**config.mk**
```make
export PLATFORM = asap7
export DESIGN_NAME = bitrev_load_ctrl
export DESIGN_NICKNAME = d
export VERILOG_FILES = /design/src/rtl/bitrev_load_ctrl.sv
export SDC_FILE = /design/constraint.sdc
export NUM_CORES = 1
export LEC_CHECK = 0
export BUFFER_PORTS_ARGS = -buffer_cell BUFx2_ASAP7_75t_R
export CORE_MARGIN = 2
export CORE_UTILIZATION = 53
export CORNER = BC
export DETAILED_ROUTE_END_ITERATION = 12
export PLACE_DENSITY = 0.81
export SYNTH_ARGS = -nofsm -noshare
export SYNTH_HDL_FRONTEND = slang
export SYNTH_SLANG_ARGS = --single-unit
```
**constraint.sdc**
```tcl
# times in ps, capacitances in fF
create_clock -name clk -period 260 [get_ports clk]
set_input_delay 13 -clock clk [delete_from_list [all_inputs] [get_ports clk]]
set_output_delay 13 -clock clk [all_outputs]
set_load 2 [all_outputs]
```
**src/rtl/bitrev_load_ctrl.sv**
```systemverilog
// rtl/bitrev_load_ctrl.sv - loads a 64-sample frame into RAM in bit-reversed order, then starts the FFT core.
module bitrev_load_ctrl #(
    parameter int DATA_W  = 32,
    parameter int TIMEOUT = 1024
) (
    input  logic              clk,
    input  logic              rst,
    input  logic              en,
    input  logic              in_valid,
    input  logic [DATA_W-1:0] in_data,
    output logic              in_ready,
    output logic              ram_we,
    output logic [5:0]        ram_addr,
    output logic [DATA_W-1:0] ram_wdata,
    output logic              fft_start,
    input  logic              fft_done,
    output logic              busy,
    output logic [7:0]        frame_cnt,
    output logic              err
);

    localparam int CNT_W = (TIMEOUT > 1) ? $clog2(TIMEOUT) : 1;
    localparam logic [CNT_W-1:0] WAIT_LAST = CNT_W'(TIMEOUT - 1);

    typedef enum logic [2:0] {
        S_IDLE,
        S_LOAD,
        S_FLUSH,
        S_START,
        S_WAIT
    } state_t;

    state_t            state;
    logic [5:0]        idx;
    logic [CNT_W-1:0]  wait_cnt;
    logic              accept;

    assign in_ready = (state == S_LOAD);
    assign busy     = (state != S_IDLE);
    assign accept   = in_valid && in_ready;

    always_ff @(posedge clk) begin
        if (rst) begin
            state     <= S_IDLE;
            idx       <= 6'd0;
            wait_cnt  <= '0;
            ram_we    <= 1'b0;
            ram_addr  <= 6'd0;
            ram_wdata <= '0;
            fft_start <= 1'b0;
            frame_cnt <= 8'd0;
            err       <= 1'b0;
        end else begin
            ram_we    <= 1'b0;
            fft_start <= 1'b0;

            // Each accepted sample lands in RAM on the following cycle at its bit-reversed slot.
            if (accept) begin
                ram_we    <= 1'b1;
                ram_addr  <= {idx[0], idx[1], idx[2], idx[3], idx[4], idx[5]};
                ram_wdata <= in_data;
                idx       <= idx + 6'd1;
            end

            case (state)
                S_IDLE: begin
                    if (en) state <= S_LOAD;
                end
                S_LOAD: begin
                    if (accept && idx == 6'd63) state <= S_FLUSH;
                end
                S_FLUSH: begin
                    state     <= S_START;
                    fft_start <= 1'b1;
                end
                S_START: begin
                    state    <= S_WAIT;
                    wait_cnt <= '0;
                end
                S_WAIT: begin
                    // A done pulse on the timeout edge still counts as a completed frame.
                    if (fft_done) begin
                        frame_cnt <= frame_cnt + 8'd1;
                        wait_cnt  <= '0;
                        state     <= en ? S_LOAD : S_IDLE;
                    end else if (wait_cnt == WAIT_LAST) begin
                        err      <= 1'b1;
                        wait_cnt <= '0;
                        state    <= S_IDLE;
                    end else begin
                        wait_cnt <= wait_cnt + CNT_W'(1);
                    end
                end
                default: state <= S_IDLE;
            endcase
        end
    end

endmodule
```
; Word-level counts from Yosys, hierarchy flattened
; Cells that the tools add are included.
[totals]
ff_bits = 68
in_bits = 37
output_inout_bits = 51
wordCells = 41
[classes]
addsub = 3
n_eq_ne = 9
n_mux = 11
bitwise = 1
n_reduce_logical = 8
[ops]
columns = operator, count
row1 = $mux 10, 2
row2 = $pmux 10 s2, 1
row3 = $pmux 3 s5, 1
row4 = $mux 3, 4
row5 = $add 10x1->10 const B, 1
row6 = $eq 10x10->1 const B, 1
row7 = $add 8x1->8 const B, 1
row8 = $add 6x1->6 const B, 1
row9 = $eq 3x2->1 const B, 2
row10 = $eq 6x6->1 const B, 1
row11 = $reduce_and 3->1, 2
row12 = $eq 3x1->1 const B, 1
row13 = $eq 3x3->1 const B, 1
row14 = $logic_not 3->1, 1
row15 = $mux 1, 3
row16 = $ne 3x3->1 const B, 1
row17 = $reduce_bool 3->1, 1
row18 = $logic_and 1x1->1, 2
row19 = $ne 2x1->1 const B, 1
row20 = $ne 2x2->1 const B, 1
row21 = $reduce_and 2->1, 1
row22 = $reduce_bool 2->1, 1
row23 = $not 1->1, 1

; Depth between registers and ports, before layout
[logic_depth]
ltp_word = 5
ltp_mapped = 7

; Least setup slack after synthesis
; No wires, ideal clock.
[synth_path]
path_type = register to register
startpoint = reg state[1]
endpoint = reg frame_cnt[6]
setup_time_ps = 15.2
t_arrival_ps = 172.3
slack_ps = 72.5
stages_incl_launch_ff = 6
n_path_buf = 0
synth_period_minus_slack_ps = 187.5
path_cell_list = DFFHQNx1 -> NAND2x2 -> OR5x1 -> OR3x4 -> OAI21x1 -> AND3x2
[synth_between]
elab_chain_cells = 2
[synth_lines]
columns = item, line_no
row1 = start: declaration, 33  ; state_t state;
row2 = start signal: assignment, 85  ; state <= en ? S_LOAD : S_IDLE;
row3 = $eq 3x3->1, 65  ; case (state)
row4 = $reduce_and 2->1 (no line), -
row5 = end signal: assignment, 83  ; frame_cnt <= frame_cnt + 8'd1;
row6 = end: declaration, 18  ; output logic [7:0] frame_cnt,
; Every way passes these cells.
; A chain may end at the register's enable or synchronous reset.

; Worst setup path in the final report
[layout_path]
startpoint = reg state[2]
endpoint = reg ram_wdata[23]
[layout_between]
elab_chain_cells = 2
[layout_lines]
columns = item, line_no
row1 = $eq 3x1->1, 38  ; assign in_ready = (state == S_LOAD);
row2 = $logic_and 1x1->1, 40  ; assign accept = in_valid && in_ready;
row3 = end signal: assignment, 61  ; ram_wdata <= in_data;
row4 = end: declaration, 14  ; output logic [DATA_W-1:0] ram_wdata,
; Every way passes these cells.

==> results.toml <==
[power]
p_total_uw = 973
p_leak_uw = 0.0348
ir_drop_mv = 4.30
power_density_nw_per_um2 = 17300

[drt]
drtAntennaViolNets = 0
drt_wl_total_um = 902
drc_errors = 0
drt-initial-drc-count = 80
wire_per_inst_um = 1.64
num_vias = 3255
first_pass_iters = 2
vias_per_cell = 5.92

[sta]
worst_pin_slew_ps = 61.1
maxSlewHeadroom_pct = 80.9
min_period_ps = 221
fin_hold_ws_ps = 3.48
slew_viol_final = 0
fin_skew_ps = 3.79
period_share_pct = 85.2
hold_viol = 0
rsz0062_at_grt = "false"
tns_ps = 0
fmax_ghz = 4.51
finalSetupViolCount = 0

[clock_network]
worst_skew_pair.late_latency_ps = 47
clk_pin_slew_ps = 28
post-cts-setup-buffers = 0
cts_sinks = 68
numCtsBuffers = 9
cts_root_buf = "BUFx2"
h-tree-depth = 3
cts_buffer_depth = 2
cts_tree = "done"

[logic_synthesis]
synthArstFlopShare_pct = 0
yosysTopAreaCellShare_pct = 46.8
yosys_warnings = 1
synth_area_leaders = "DFFHQNx1, OA211x2, NAND2x1"
ys_ff_latch = 68
yosysSeqAreaShare_pct = 46.8
synth.net_count = 365
netlist_area_um2 = 42.4
synth_top_cell_by_area = "DFFHQNx1"
ys_types = 30
netlist_instances = 328
yosysMostFrequentCell = "DFFHQNx1"
synth_area_per_cell_um2 = 0.129
ys_top_cells_by_count = "DFFHQNx1, INVx1, NAND2x1"
ys_dominant_reg_cell = "DFFHQNx1"

[hold_path]
hold_path_depth = 4
hold_class = "in -> reg"

[global_routing]
grt_pass1_wl_um = 1430
use_m4_pct = 2.69
m2_usage_pct = 13.7
grt_use_total_pct = 6.58
grt-ovfl-total = 0
grt_pass1_vias = 3104
grtUsagem3_pct = 12.8
grt_busiest_layer = "M2"
grt_max_degree = 33

[job]
drv_cap = 0

[floorplanning]
die_w_um = 12.9
initial_core_util_pct = 55.4
rows = 32
dieArea_um2 = 167
core_um2 = 76.5
ios = 88
die_y_um = 12.9

[critical_path]
required_ps = 299
cp.arrival_ps = 260
critPathKind = "reg -> reg"
start_kind = "flip-flop"
end_kind = "flip-flop"
cp_max_fo = 26
reg2reg_depth = 5

[placed_design]
numPortBuffers = 87
dp_hpwl_um = 625
place.gp.congestion = 0.528

[layout]
area_growth_pct = 32.7
final_util_pct = 73.5
drive_gt1_share_pct = 51.6
nets = 518
diodes = 0
nFillCells = 381

[status]
outcome = "completed"
## cell type report
cell class                 instances  area [um^2]  share of cell area (%)
tap                               64         1.87                    3.32
inverter                          65         2.84                    5.06
sequential                        68         19.8                    35.3
clock inverter                     6        0.539                   0.960
timing repair buffer             160         11.8                    21.0
clock buffer                      10         1.09                    1.95
multi-input combinational        177         18.2                    32.5
## power breakdown
group	total [uW]	leakage (uW)	switching, uW	internal, uW
logic	222	0.0224	101	121
clock network	276	0.00126	162	114
registers	475	0.0111	28.2	446
total	973	0.0348	291	682
## worst paths after layout
| kind | startpoint | slack, ps | end |
|---|---|---|---|
| min | rst | 3 | ram_we$_SDFF_PP0_ |
| max | state[2]$_SDFFE_PP0P_ | 39 | ram_wdata[23]$_SDFFE_PP0P_ |
| min reg2reg | frame_cnt[5]$_SDFFE_PP0P_ | 46 | frame_cnt[6]$_SDFFE_PP0P_ |
| max reg2reg | state[2]$_SDFFE_PP0P_ | 39 | ram_wdata[23]$_SDFFE_PP0P_ |
## through the flow
stage,instances,area (um^2),setup WS [ps]
after global placement,466,49.6,44.4
after floorplan,328,42.4,72.5
after CTS,550,56.2,40.4
after detailed placement,466,49.6,41.5
final,550,56.2,38.5
after global routing,550,56.2,32.9
## cell families (layout without fill, tap and decap cells)
group / after synthesis / in the layout / share of synthesized area [%]
flip-flops: 68 / 68 / 46.8
XOR/XNOR: 8 / 8 / 3.10
buffers and inverters: 83 / 241 / 10.2
AO/OA/AOI/OAI: 58 / 58 / 15.7
AND/OR/NAND/NOR: 111 / 111 / 24.3
## sequential cells by signal, summed over array words and instances (netlist names)
register	cells
err	1
fft_start	1
frame_cnt	8
idx	6
ram_addr	6
ram_wdata	32
ram_we	1
state	3
wait_cnt	10
## layer usage
| metal | up-vias | wire length (um) |
|---|---|---|
| M1 | 1356 | - |
| M5 | 0 | 54 |
| M6 | 0 | 0 |
| M7 | - | 0 |
| M4 | 51 | 101 |
| M2 | 1646 | 331 |
| M3 | 202 | 415 |
## critical path, stage by stage, from the launching register on
cell	delay, ps
DFFHQNx1	55
INVx1	19
OR4x2	56
BUFx3	42
NAND2x1	14
OA211x2	21
## timing repair
item | 4_1_cts | 5_1_grt
endpoints found under the hold margin | 41 | 0
resized for setup | 0 | 0
endpoints found under the setup margin | 0 | 0
hold buffers | 68 | 0
## cell usage in the layout, fill, tap and decap left out
cell,count
BUFx2,164
DFFHQNx1,68
INVx1,65
NAND2x1,49
OA211x2,40
AND3x1,16
OR3x1,10
AND2x2,8
OR2x2,7
AO21x1,6
OR4x1,5
XNOR2x2,5
OA21x2,5
OAI21x1,4
NOR2x1,4
BUFx3,4
INVx3,3
OR3x4,2
NOR3x1,2
AOI21x1,2
OR5x1,2
XNOR2x1,2
INVx5,2
NAND2x2,1
OR4x2,1
AO211x2,1
XOR2x2,1
AND4x2,1
AND2x4,1
AND3x2,1
OR2x4,1
INVx6,1
BUFx24,1
BUFx6f,1
(Power assumes the default switching activity.)
